==> src/rtl/riscv_pkg.sv <==
// Shared definitions for the 5-stage RISC-V core pipeline registers and
// forwarding logic.
package riscv_pkg;

   // Forwarding mux selects driven by forwarding_unit.
   typedef enum logic [1:0] {
      NO_FWD  = 2'b00,
      FWD_EX  = 2'b01,
      FWD_MEM = 2'b10
   } fwd_sel_e;

   // ALU operation encodings (4-bit ALU op field).
   localparam logic [3:0] ALU_ADD  = 4'd0;
   localparam logic [3:0] ALU_SUB  = 4'd1;
   localparam logic [3:0] ALU_AND  = 4'd2;
   localparam logic [3:0] ALU_OR   = 4'd3;
   localparam logic [3:0] ALU_XOR  = 4'd4;
   localparam logic [3:0] ALU_SLL  = 4'd5;
   localparam logic [3:0] ALU_SRL  = 4'd6;
   localparam logic [3:0] ALU_SRA  = 4'd7;
   localparam logic [3:0] ALU_SLT  = 4'd8;
   localparam logic [3:0] ALU_SLTU = 4'd9;

   // The hard-wired zero register; never a forwarding or hazard source.
   localparam logic [4:0] REG_X0 = 5'd0;

   // Single-bit control bundle carried from ID/EX into EX/MEM.
   typedef struct packed {
      logic write_enable;
      logic mem_read;
      logic mem_write;
      logic alu_src;
   } ctrl_t;

   localparam ctrl_t CTRL_NOP = '0;

   // True when an instruction that really reads `src` names register `dest`.
   function automatic logic reads_reg(input logic       uses,
                                      input logic [4:0] src,
                                      input logic [4:0] dest);
      return uses & (src == dest);
   endfunction

endpackage

==> src/rtl/id_ex_stage_load_use_detector.sv <==
// Combinational load-use hazard detection: the instruction in ID reads the
// destination of a load that currently sits in ID/EX.
module load_use_detector
   import riscv_pkg::*;
(
   input  logic       if_id_valid_i,
   input  logic       id_ex_valid_i,
   input  logic       id_ex_mem_read_i,
   input  logic [4:0] id_ex_dest_addr_i,
   input  logic       id_uses_rs1_i,
   input  logic [4:0] id_src1_addr_i,
   input  logic       id_uses_rs2_i,
   input  logic [4:0] id_src2_addr_i,
   output logic       lu_o
);

   logic load_in_ex;
   logic src_hit;

   // A load to x0 produces nothing to wait for, so it never stalls.
   assign load_in_ex = id_ex_valid_i & id_ex_mem_read_i & (id_ex_dest_addr_i != REG_X0);

   assign src_hit = reads_reg(id_uses_rs1_i, id_src1_addr_i, id_ex_dest_addr_i)
                  | reads_reg(id_uses_rs2_i, id_src2_addr_i, id_ex_dest_addr_i);

   assign lu_o = if_id_valid_i & load_in_ex & src_hit;

endmodule

==> src/rtl/id_ex_stage.sv <==
// ID/EX pipeline register with load-use bubble insertion, downstream hold,
// branch flush and a saturating count of load-use bubbles.
module id_ex_stage
   import riscv_pkg::*;
#(
   parameter int XLEN     = 32,
   parameter int ALU_OP_W = 4,
   parameter int CNT_W    = 16
) (
   input  logic                clk,
   input  logic                rst,
   input  logic                if_id_valid,
   input  logic [XLEN-1:0]     id_pc,
   input  logic [XLEN-1:0]     id_rs1_data,
   input  logic [XLEN-1:0]     id_rs2_data,
   input  logic [XLEN-1:0]     id_imm,
   input  logic [4:0]          id_src1_addr,
   input  logic [4:0]          id_src2_addr,
   input  logic [4:0]          id_dest_addr,
   input  logic                id_uses_rs1,
   input  logic                id_uses_rs2,
   input  logic                id_write_enable,
   input  logic                id_mem_read,
   input  logic                id_mem_write,
   input  logic                id_alu_src,
   input  logic [ALU_OP_W-1:0] id_alu_op,
   input  logic                ex_stall,
   input  logic                flush,
   output logic                id_ex_valid,
   output logic [XLEN-1:0]     id_ex_pc,
   output logic [XLEN-1:0]     id_ex_rs1_data,
   output logic [XLEN-1:0]     id_ex_rs2_data,
   output logic [XLEN-1:0]     id_ex_imm,
   output logic [4:0]          id_ex_src1_addr,
   output logic [4:0]          id_ex_src2_addr,
   output logic [4:0]          id_ex_dest_addr,
   output logic                id_ex_write_enable,
   output logic                id_ex_mem_read,
   output logic                id_ex_mem_write,
   output logic                id_ex_alu_src,
   output logic [ALU_OP_W-1:0] id_ex_alu_op,
   output logic                stall_if_id,
   output logic [CNT_W-1:0]    load_use_count
);

   logic                lu;
   logic                load_bubble;
   logic                load_id;
   logic                count_inc;
   ctrl_t               id_ctrl;

   logic                valid_q,  valid_d;
   logic [XLEN-1:0]     pc_q,     pc_d;
   logic [XLEN-1:0]     rs1_q,    rs1_d;
   logic [XLEN-1:0]     rs2_q,    rs2_d;
   logic [XLEN-1:0]     imm_q,    imm_d;
   logic [4:0]          src1_q,   src1_d;
   logic [4:0]          src2_q,   src2_d;
   logic [4:0]          dest_q,   dest_d;
   ctrl_t               ctrl_q,   ctrl_d;
   logic [ALU_OP_W-1:0] alu_op_q, alu_op_d;
   logic [CNT_W-1:0]    count_q,  count_d;

   assign id_ctrl = '{write_enable: id_write_enable,
                      mem_read:     id_mem_read,
                      mem_write:    id_mem_write,
                      alu_src:      id_alu_src};

   load_use_detector u_load_use_detector (
      .if_id_valid_i     (if_id_valid),
      .id_ex_valid_i     (valid_q),
      .id_ex_mem_read_i  (ctrl_q.mem_read),
      .id_ex_dest_addr_i (dest_q),
      .id_uses_rs1_i     (id_uses_rs1),
      .id_src1_addr_i    (id_src1_addr),
      .id_uses_rs2_i     (id_uses_rs2),
      .id_src2_addr_i    (id_src2_addr),
      .lu_o              (lu)
   );

   // Priority: flush > downstream hold > load-use bubble > load from ID.
   // An invalid ID slot is written as a bubble so no stale fields leak out.
   assign load_bubble = flush | (~ex_stall & (lu | ~if_id_valid));
   assign load_id     = ~flush & ~ex_stall & ~lu & if_id_valid;
   assign count_inc   = lu & ~ex_stall & ~flush;
   assign stall_if_id = ~flush & (ex_stall | lu);

   // Next-state select for the pipeline register (hold by default).
   always_comb begin
      valid_d  = valid_q;
      pc_d     = pc_q;
      rs1_d    = rs1_q;
      rs2_d    = rs2_q;
      imm_d    = imm_q;
      src1_d   = src1_q;
      src2_d   = src2_q;
      dest_d   = dest_q;
      ctrl_d   = ctrl_q;
      alu_op_d = alu_op_q;
      if (load_bubble) begin
         valid_d  = 1'b0;
         pc_d     = '0;
         rs1_d    = '0;
         rs2_d    = '0;
         imm_d    = '0;
         src1_d   = REG_X0;
         src2_d   = REG_X0;
         dest_d   = REG_X0;
         ctrl_d   = CTRL_NOP;
         alu_op_d = '0;
      end else if (load_id) begin
         valid_d  = 1'b1;
         pc_d     = id_pc;
         rs1_d    = id_rs1_data;
         rs2_d    = id_rs2_data;
         imm_d    = id_imm;
         src1_d   = id_src1_addr;
         src2_d   = id_src2_addr;
         dest_d   = id_dest_addr;
         ctrl_d   = id_ctrl;
         alu_op_d = id_alu_op;
      end
   end

   // Saturating bubble counter; sticks at all-ones instead of wrapping.
   always_comb begin
      count_d = count_q;
      if (count_inc && (count_q != {CNT_W{1'b1}})) begin
         count_d = count_q + {{(CNT_W-1){1'b0}}, 1'b1};
      end
   end

   // State registers with asynchronous clear.
   always_ff @(posedge clk or posedge rst) begin
      if (rst) begin
         valid_q  <= 1'b0;
         pc_q     <= '0;
         rs1_q    <= '0;
         rs2_q    <= '0;
         imm_q    <= '0;
         src1_q   <= REG_X0;
         src2_q   <= REG_X0;
         dest_q   <= REG_X0;
         ctrl_q   <= CTRL_NOP;
         alu_op_q <= '0;
         count_q  <= '0;
      end else begin
         valid_q  <= valid_d;
         pc_q     <= pc_d;
         rs1_q    <= rs1_d;
         rs2_q    <= rs2_d;
         imm_q    <= imm_d;
         src1_q   <= src1_d;
         src2_q   <= src2_d;
         dest_q   <= dest_d;
         ctrl_q   <= ctrl_d;
         alu_op_q <= alu_op_d;
         count_q  <= count_d;
      end
   end

   assign id_ex_valid        = valid_q;
   assign id_ex_pc           = pc_q;
   assign id_ex_rs1_data     = rs1_q;
   assign id_ex_rs2_data     = rs2_q;
   assign id_ex_imm          = imm_q;
   assign id_ex_src1_addr    = src1_q;
   assign id_ex_src2_addr    = src2_q;
   assign id_ex_dest_addr    = dest_q;
   assign id_ex_write_enable = ctrl_q.write_enable;
   assign id_ex_mem_read     = ctrl_q.mem_read;
   assign id_ex_mem_write    = ctrl_q.mem_write;
   assign id_ex_alu_src      = ctrl_q.alu_src;
   assign id_ex_alu_op       = alu_op_q;
   assign load_use_count     = count_q;

endmodule

==> config.mk <==
export PLATFORM = asap7
export DESIGN_NAME = id_ex_stage
export DESIGN_NICKNAME = d
export VERILOG_FILES = /design/src/rtl/riscv_pkg.sv /design/src/rtl/id_ex_stage_load_use_detector.sv /design/src/rtl/id_ex_stage.sv
export SDC_FILE = /design/constraint.sdc
export NUM_CORES = 1
export LEC_CHECK = 0
export ABC_AREA = 1
export BUFFER_PORTS_ARGS = -buffer_cell BUFx3_ASAP7_75t_R
export CAP_MARGIN = 20
export CORE_MARGIN = 1.2
export CORE_UTILIZATION = 40
export CORNER = TC
export DETAILED_ROUTE_END_ITERATION = 6
export MAX_ROUTING_LAYER = M5
export PLACE_DENSITY = 0.68
export RECOVER_POWER = 100
export SYNTH_ARGS = -nofsm -noshare
export SYNTH_HDL_FRONTEND = slang
export SYNTH_SLANG_ARGS = --single-unit
==> constraint.sdc <==
# times in ps, capacitances in fF
create_clock -name clk -period 1510 [get_ports clk]
set_clock_uncertainty 10 [all_clocks]
set_input_delay 151 -clock clk [delete_from_list [all_inputs] [get_ports clk]]
set_output_delay 151 -clock clk [all_outputs]
set_load 0.5 [all_outputs]
==> results of run 1 <==
flip-flops by register name, summed over array words and instances (netlist names):
signal              count
id_ex_imm              32
id_ex_pc               32
id_ex_rs1_data         32
id_ex_rs2_data         32
load_use_count         16
id_ex_dest_addr         5
id_ex_src1_addr         5
id_ex_src2_addr         5
id_ex_alu_op            4
id_ex_alu_src           1
id_ex_mem_read          1
id_ex_mem_write         1
id_ex_valid             1
id_ex_write_enable      1
stage by stage:
| stage | power, mW | worst slack (ps) |
|---|---|---|
| 2_1_floorplan | 0.113 | 891 |
| 3_5_place_dp | 0.133 | 1027 |
| 6_report | 0.242 | 853 |
| 5_1_grt | 0.251 | 832 |
| 3_3_place_gp | 0.132 | 1033 |
| 4_1_cts | 0.246 | 1010 |
worst paths after layout:
kind	startpoint	to	slack [ps]	cells after the start
worst max register to register	id_ex_dest_addr[1]$_DFFE_PP0P_	id_ex_pc[12]$_DFFE_PP0P_	902	9
worst min-delay path	load_use_count[15]$_DFFE_PP0P_	load_use_count[15]$_DFFE_PP0P_	45	1
worst min register to register	load_use_count[15]$_DFFE_PP0P_	load_use_count[15]$_DFFE_PP0P_	45	1
max in group clk	id_ex_dest_addr[1]$_DFFE_PP0P_	id_ex_pc[12]$_DFFE_PP0P_	902	9
worst max-delay path	rst	id_ex_rs1_data[17]$_DFFE_PP0P_	853	3
min in group asynchronous	rst	id_ex_rs2_data[13]$_DFFE_PP0P_	214	2
worst max-delay path, delay by kind of cell:
kind	cells	cell delay, ps
buffers and inverters	3	467
power breakdown:
part	internal (mW)	total, mW	switching, mW
registers	0.0845	0.0883	0.00381
logic	0.0184	0.0409	0.0225
clock network	0.0571	0.113	0.0558
total	0.160	0.242	0.0821
layout by cell type, fill, tap and decap left out, drive strengths merged, types with 3 or more instances in the layout:
cell type	count
BUF	351
INV	341
DFFASRHQN	168
TIEHI	168
OAI22	152
NOR2	33
OAI21	22
NAND2	21
XOR2	12
AOI21	11
NOR3	10
NAND3	6
AND2	4
XNOR2	3
AND3	3
CKINVDC	3
cells by family (layout without fill, tap and decap cells):
kind of cell           count (synthesis)  count (layout)  synth area share (%)
buffers and inverters                371             695                  15.3
AO/OA/AOI/OAI                        185             185                  21.9
flip-flops                           168             168                  53.7
AND/OR/NAND/NOR                       79              79                  7.02
XOR/XNOR                              15              15                  2.03
other                                  1             168                0.0369
cell type report:
type                            count  area (um^2)
Tap cell                          126         3.67
Timing Repair Buffer              331         26.6
Multi-Input combinational cell    279         36.6
Tie cell                          168         7.35
Clock buffer                       20         3.82
Sequential cell                   168         63.7
Fill cell                        1652          134
Inverter                          332         14.6
Clock inverter                     12         1.95
routing by layer:
metal / track usage, % / vias to the layer above / part of all wire, %
M3: 15.5 / 602 / 42
M4: 5.39 / 158 / 14
M2: 20.7 / 4588 / 37
M5: 3.41 / 0 / 6.0
M6: - / 0 / 0
M1: - / 3243 / -
M7: - / - / 0
==> impl_metrics.tcl, run 1 <==
set metrics [dict create \
    grt_max_degree 90 \
    dpl.cell_count 1404 \
    htree_levels 4 \
    holdWs_ps 45.0 \
    ys_top_cells_by_count "INVx1 (326), DFFASRHQNx1 (168), OAI22x1 (152), NOR2x1 (31), BUFx2 (24)" \
    crit_path_cell_trace "BUFx2 -> INVx1 -> BUFx2" \
    yosys.area.top_type "DFFASRHQNx1" \
    ios 327 \
    drt_iter0_markers 202 \
    ys.flop_type "DFFASRHQNx1" \
    cap_violations 2 \
    crit_top_cell "BUFx2" \
    postRouteAntennaNets 0 \
    slew_violations 317 \
    clk_pin_slew_ps 17 \
    wire_per_inst_um 1.99 \
    p_leak_nw 108 \
    ctsResizeCount 0 \
    fp.dieW_um 19.6 \
    finalNetCount 1455 \
    placed_area_um2 155 \
    tightest_slew_ps 724 \
    ys_warn_count 1 \
    synth_area_um2 119 \
    dr.pass1.iters 4 \
    grt_first_pass_wirelength_um 4440 \
    hold_path.class "reg -> reg" \
    netlist.area_leader.share_pct 53.7 \
    placementRows 63 \
    root_buffer "BUFx4" \
    vias_per_cell 5.98 \
    grt_pass1_vias 8156 \
    crit_required_ps 1610 \
    cts.sinks 168 \
    drive_gt1_share_pct 29.4 \
    wl_m2_um 1070 \
    place.gp.congestion 0.603 \
    endpoint_kind "asynchronous set/reset pin" \
    utilization_pct 54.2 \
    synthArstFlopShare_pct 100 \
    ys_ff_latch 168 \
    rsz0062_at_grt "false" \
    tns_ps 0 \
    cts_hold_repair.buffers 0 \
    m3_length_um 1210 \
    yosysSeqAreaShare_pct 53.7 \
    fin_area_um2 158 \
    hold_viol 0 \
    layout_min_cycle_time_ps 657 \
    start_util_pct 40.6 \
    fp.coreArea_um2 292 \
    synth.distinct_cells 22 \
    insertion_delay_ps 85 \
    dp_hpwl_um 2160 \
    cp.arrival_ps 757 \
    grt_util_all_layers_pct 11.7 \
    cts.path.max_buffers 2 \
    cts_tree "done" \
    violations "capacitance limit, slew limit" \
    syn-mean-instance-area_um2 0.145 \
    drt-total-wl_um 2860 \
    peakVddDrop_uv 711 \
    drc_errors 0 \
    p_per_area_nw_per_um2 1530 \
    globalRouteOverflowTotal 0 \
    synth_most_common_cell "INVx1" \
    final_cell_count_no_fill 1436 \
    portBuffers 326 \
    vias 8591 \
    antenna_cells 0 \
    min_period_over_period_pct 43.5 \
    cts_buffers 17 \
    max_stage_delay_ps 253 \
    yosys-top-cells-area "DFFASRHQNx1 (54%), OAI22x1 (19%), INVx1 (12%)" \
    cp-start-kind "input port" \
    outcome "finished, violations left" \
    max_freq_mhz 1520 \
    die_h_um 19.6 \
    finalSetupViolations 0 \
    cp_max_fo 89 \
    relSlewSlack_pct -126 \
    synth_cells 819 \
    die_area_um2 385 \
    path_class "in -> async" \
    cp_slowest_cell "INVx1" \
    m4_length_um 415 \
    postCtsSetupRepairBufs 0 \
    area_delta_synth_final_pct 33.3 \
]
(Power assumes the default switching activity.)
==> run 2: changes to the inputs <==
clock period = 683 ps   (was 1510 ps; I/O delays follow)
==> run 2 against run 1 <==
Effect of this change:
- the flow still finishes with violations (capacitance limit, slew limit)
- power increased by 130%
- global-route usage up 0.42 points
- hold slack worse by 41 ps
- critical path type is now reg -> reg
- sequential share of layout area shrank 3.4 points
- non-clock buffer count is 200 higher
- register-to-register slack got worse by 770 ps
- cell count increased by 14%
- count of clock-buffer cells in the layout up 2
- clock power is 120% higher
- critical path depth increased by 5
- largest cell class unchanged
- core utilization rose by 5.0 points
- combinational power increased to 2.7 times the previous value
- highest routed layer unchanged
==> impl_metrics.tcl, run 2 (same netlist as run 1, synthesis figures left out) <==
set metrics [dict create \
    postRouteAntennaNets 0 \
    area_delta_synth_final_pct 45.7 \
    ios 327 \
    insertion_delay_ps 85 \
    hold_path.class "in -> reg" \
    outcome "finished, violations left" \
    dp_slack_ps 248 \
    postCtsSetupRepairBufs 0 \
    worst-path-buf-inv 1 \
    crit_path_cell_trace "XNOR2x2 -> NOR2x1 -> NAND2x1 -> NOR2x1 -> OAI21x1 -> NAND2x1 -> BUFx10 -> OAI22x1" \
    finalSetupViolations 0 \
    p_per_area_nw_per_um2 3210 \
    tightest_slew_ps 705 \
    hold_viol 0 \
    peakVddDrop_uv 1770 \
    slew_violations 79 \
    tns_ps 0 \
    max_freq_mhz 1810 \
    crit_required_ps 742 \
    globalRouteOverflowTotal 0 \
    vias_per_cell 5.93 \
    cts.path.max_buffers 2 \
    p_leak_nw 123 \
    start_util_pct 40.6 \
    reg2reg_slack_ps 130 \
    drive_gt1_share_pct 38.7 \
    hold_path_depth 4 \
    layout_min_cycle_time_ps 553 \
    fillers 1516 \
    final.setup.worst_slack_ps 130 \
    fin_area_um2 173 \
    root_buffer "BUFx4" \
    hp-start "id_rs1_data[24]" \
    max_stage_delay_ps 116 \
    cts_tree "done" \
    placed_area_um2 155 \
    path_class "reg -> reg" \
    cp_max_fo 86 \
    cp-start-kind "register" \
    regToRegEndpoint "id_ex_rs2_data[18]$_DFFE_PP0P_" \
    finalNetCount 1655 \
    fp.dieW_um 19.6 \
    vias 9701 \
    drt_iter0_markers 231 \
    dr.pass1.iters 4 \
    grt_pass1_vias 8820 \
    cts.sinks 168 \
    grt_util_all_layers_pct 12.2 \
    hold_end "id_ex_rs1_data[24]$_DFFE_PP0P_" \
    cp_slowest_cell "NAND2x1" \
    relSlewSlack_pct -120 \
    violations "capacitance limit, slew limit" \
    htree_levels 4 \
    drt-total-wl_um 3080 \
    dp_hpwl_um 2110 \
    final_common_cell "BUFx2" \
    rsz0062_at_grt "false" \
    p_total_mw 0.555 \
    crit_start "id_ex_dest_addr[0]$_DFFE_PP0P_" \
    min_period_over_period_pct 80.9 \
    die_area_um2 385 \
    grt_max_degree 92 \
    portBuffers 326 \
    antenna_cells 0 \
    cts_buffers 17 \
    cap_violations 1 \
    placementRows 63 \
    die_h_um 19.6 \
    place.gp.congestion 0.601 \
    utilization_pct 59.2 \
    wire_per_inst_um 1.89 \
    fp.coreArea_um2 292 \
    clk_pin_slew_ps 22 \
    reg2reg_depth 8 \
    drc_errors 0 \
    layout_common_cells "BUFx2 (368), INVx1 (330), DFFASRHQNx1 (168), TIEHIx1 (168), BUFx3 (161)" \
    reg2reg_from "id_ex_dest_addr[0]$_DFFE_PP0P_" \
    endpoint_kind "register" \
    crit_family "simple AND/OR/NAND/NOR gates" \
    grt_first_pass_wirelength_um 4650 \
    cp.arrival_ps 611 \
]
[run 2: cell count changes in the layout (fill, tap and decap cells not counted), sizes merged]
| cell | change |
|---|---|
| INV | -1 |
| BUF | +202 |
| CKINVDC | -1 |
[run 2: layer usage]
metal	wire (um)	track usage [%]	vias up
M3	1390	16.8	705
M6	0	-	0
M5	153	3.23	0
M2	1150	21.9	5188
M1	-	-	3643
M4	391	4.43	165
M7	0	-	-
[run 2: layout make-up]
| cell class | count | area (um^2) | share of cell area [%] |
|---|---|---|---|
| sequential | 168 | 63.7 | 36.8 |
| timing repair buffer | 531 | 41.5 | 24.0 |
| multi-input combinational | 279 | 36.6 | 21.2 |
| inverter | 332 | 14.6 | 8.43 |
| tie | 168 | 7.35 | 4.25 |
| clock buffer | 22 | 4.10 | 2.37 |
| tap | 126 | 3.67 | 2.13 |
| clock inverter | 10 | 1.44 | 0.835 |
[run 2: tightest hold or removal path, stage by stage]
cell and delay, ps:
BUFx2 15, BUFx3 16, INVx1 8, OAI22x1 8
[run 2: stage by stage]
step / cells / hold WS (ps)
3_5_place_dp: 1404 / 45.5
4_1_cts: 1591 / 0.0887
5_1_grt: 1636 / 0.00597
6_report: 1636 / 4.05
2_1_floorplan: 986 / 43.8
3_3_place_gp: 1404 / 45.3
[run 2: power breakdown]
group / internal (mW) / total, mW / switching, mW
sequential: 0.187 / 0.195 / 0.00842
clock: 0.131 / 0.250 / 0.119
combinational: 0.0540 / 0.110 / 0.0564
total: 0.372 / 0.555 / 0.183
[run 2: what timing repair did]
action	CTS	global route
setup endpoints to repair	0	0
hold buffers	155	45
hold endpoints to repair	151	54
gates resized for setup	0	0
[run 2: how the worst max path moves through the flow]
| stage | endpoint | depth (start not counted) |
|---|---|---|
| 6_report | id_ex_rs2_data[18]$_DFFE_PP0P_ | 8 |
| 5_1_grt | id_ex_rs2_data[22]$_DFFE_PP0P_ | 9 |
| 2_1_floorplan | id_ex_alu_op[0]$_DFFE_PP0P_ | 1 |
| 3_3_place_gp | id_ex_rs2_data[19]$_DFFE_PP0P_ | 9 |
| 3_5_place_dp | id_ex_rs1_data[25]$_DFFE_PP0P_ | 8 |
| 4_1_cts | id_ex_rs2_data[18]$_DFFE_PP0P_ | 9 |
==> run 3: changes to the inputs <==
ABC_AREA = 0   (was 1)
PLACE_DENSITY = 0.69   (was 0.68)
clock period = 516 ps   (was 683 ps; I/O delays follow)
==> run 3 against run 2 <==
Effect of this change:
- the run ends with slew limit unresolved
- worst setup slack got worse by 82 ps
- sequential power increased by 34%
- synthesized cell count decreased by 23%
- die area decreased by 11%
- critical path type unchanged
- largest power group unchanged
==> impl_metrics.tcl, run 3 <==
set metrics [dict create \
    outcome "finished, violations left" \
    violations "slew limit" \
    p_leak_nw 123 \
    tightest_slew_ps 390 \
    cp-start-kind "register" \
    die_area_um2 343 \
    ys_ff_latch 168 \
    synth_most_common_cell "INVx1" \
    grt_pass1_vias 9037 \
    clkPwrFrac_pct 45.6 \
    max_freq_mhz 2140 \
    cp_max_fo 70 \
    ys_top_cells_by_count "INVx1 (175), DFFASRHQNx1 (168), AO32x1 (152), BUFx2 (41), XNOR2x2 (12)" \
    p_int_mw 0.501 \
    fillers 1277 \
    hold_path.class "in -> reg" \
    vias 9932 \
    hp-start "id_pc[7]" \
    syn-mean-instance-area_um2 0.164 \
    ctsResizeCount 0 \
    fp.dieW_um 18.5 \
    cts_hold_repair.buffers 248 \
    portBuffers 326 \
    finalSetupViolations 0 \
    ios 327 \
    root_buffer "BUFx4" \
    relSlewSlack_pct -21.9 \
    drt_iter0_markers 270 \
    postCtsSetupRepairBufs 0 \
    cap_violations 0 \
    cp.arrival_ps 521 \
    endpoint_kind "register" \
    layout_min_cycle_time_ps 467 \
    regToRegEndpoint "id_ex_pc[20]$_DFFE_PP0P_" \
    p_seq_share_pct 35.5 \
    synth_cells 634 \
    drc_errors 0 \
    placementRows 59 \
    die_h_um 18.5 \
    hold_viol 0 \
    yosysSeqAreaShare_pct 61.3 \
    postRouteAntennaNets 0 \
    grt_first_pass_wirelength_um 4730 \
    crit_required_ps 569 \
    reg2reg_slack_ps 49 \
    cts.sinks 168 \
    switchingPower_mw 0.233 \
    antenna_cells 0 \
    clk_pin_slew_ps 20 \
    htree_levels 4 \
    place.gp.congestion 0.603 \
    cts_tree "done" \
    layout_common_cells "BUFx2 (480), INVx1 (175), DFFASRHQNx1 (168), TIEHIx1 (168), BUFx3 (157)" \
    peakVddDrop_uv 2500 \
    grt_util_all_layers_pct 13.8 \
    start_util_pct 40.6 \
    insertion_delay_ps 85 \
    reg2reg_depth 6 \
    final_common_cell "BUFx2" \
    ys.flop_type "DFFASRHQNx1" \
    reg2reg_from "id_ex_dest_addr[4]$_DFFE_PP0P_" \
    area_delta_synth_final_pct 58.8 \
    fp.coreArea_um2 255 \
    synth.distinct_cells 29 \
    rsz0062_at_grt "false" \
    globalRouteOverflowTotal 0 \
    dp_hpwl_um 1990 \
    hold_path_depth 4 \
    cts_buffers 17 \
    combPwrFrac_pct 18.9 \
    drt-total-wl_um 3130 \
    vias_per_cell 6.46 \
    cts.path.max_buffers 2 \
    path_class "reg -> reg" \
    synthArstFlopShare_pct 100 \
    hold_end "id_ex_pc[7]$_DFFE_PP0P_" \
    wire_per_inst_um 2.03 \
    tns_ps 0 \
    synth_area_um2 104 \
    dr.pass1.iters 4 \
    yosys-top-cells-area "DFFASRHQNx1 (61%), AO32x1 (17%), INVx1 (7.4%)" \
    grt_max_degree 107 \
    p_total_mw 0.734 \
    yosys.area.top_type "DFFASRHQNx1" \
    netlist.area_leader.share_pct 61.3 \
    drive_gt1_share_pct 49.7 \
    min_period_over_period_pct 90.6 \
    p_per_area_nw_per_um2 4450 \
    switching_share_pct 31.7 \
    slew_violations 129 \
    ys_warn_count 1 \
    finalNetCount 1566 \
]
-- run 3: logic make-up (layout without fill, tap and decap cells) --
logic type / Yosys count / count (layout) / share of synthesized area (%)
XOR/XNOR: 20 / 20 / 3.09
flip-flops: 168 / 168 / 61.3
buffers and inverters: 226 / 845 / 11.5
other: 1 / 168 / 0.0421
AO/OA/AOI/OAI: 166 / 166 / 18.7
AND/OR/NAND/NOR: 53 / 53 / 5.25
-- run 3: worst max path at each step --
stage,end,depth (start not counted),from,slack (ps)
after global routing,id_ex_valid$_DFFE_PP0P_,7,id_ex_dest_addr[4]$_DFFE_PP0P_,35
after CTS,stall_if_id,6,id_ex_dest_addr[4]$_DFFE_PP0P_,67
after floorplan,stall_if_id,6,id_ex_dest_addr[3]$_DFFE_PP0P_,209
after detailed placement,id_ex_pc[20]$_DFFE_PP0P_,6,id_ex_dest_addr[3]$_DFFE_PP0P_,130
after global placement,id_ex_pc[1]$_DFFE_PP0P_,6,id_ex_dest_addr[2]$_DFFE_PP0P_,135
final,id_ex_pc[20]$_DFFE_PP0P_,6,id_ex_dest_addr[4]$_DFFE_PP0P_,49
-- run 3: through the flow --
stage / utilization [%] / setup WS [ps] / hold WS, ps / std cells / instance area (um^2)
after global placement: 54.7 / 135 / 53.5 / 1201 / 140
final: 64.5 / 48.6 / 9.61 / 1538 / 165
after global routing: 64.5 / 35.1 / 4.99 / 1538 / 165
after floorplan: - / 209 / 50.3 / 801 / 111
after detailed placement: 54.7 / 130 / 54.5 / 1201 / 140
after CTS: 64.0 / 67.2 / -23.6 / 1480 / 164
-- run 3: area by class of cell --
class	count	area, um^2	area share (%)
Tap cell	118	3.44	2.09
Clock inverter	12	1.94	1.18
Multi-Input combinational cell	239	27.9	16.9
Timing Repair Buffer	639	49.1	29.8
Sequential cell	168	63.7	38.6
Inverter	175	7.65	4.64
Tie cell	168	7.35	4.46
Clock buffer	19	3.78	2.29
-- run 3: per-layer routing --
layer	vias to the layer above	global-route usage, %	routed length (um)
M7	-	-	0
M4	198	5.18	398
M5	0	4.00	186
M6	0	-	0
M1	3599	-	-
M2	5255	22.2	984
M3	880	21.0	1560
-- run 3: critical path, stage by stage (launching register included) --
cell and delay, ps:
DFFASRHQNx1 79, XOR2x2 38, AND4x1 22, AO22x2 47
NAND2x2 61, BUFx2 101, AO32x1 50
-- run 3: power by group through the flow --
stage | Sequential [mW] | Clock, mW | Combinational (mW)
2_1_floorplan | 0.267 | 0 | 0.0486
3_3_place_gp | 0.267 | 0 | 0.102
3_5_place_dp | 0.267 | 0 | 0.103
4_1_cts | 0.261 | 0.337 | 0.135
5_1_grt | 0.261 | 0.348 | 0.146
6_report | 0.261 | 0.335 | 0.139
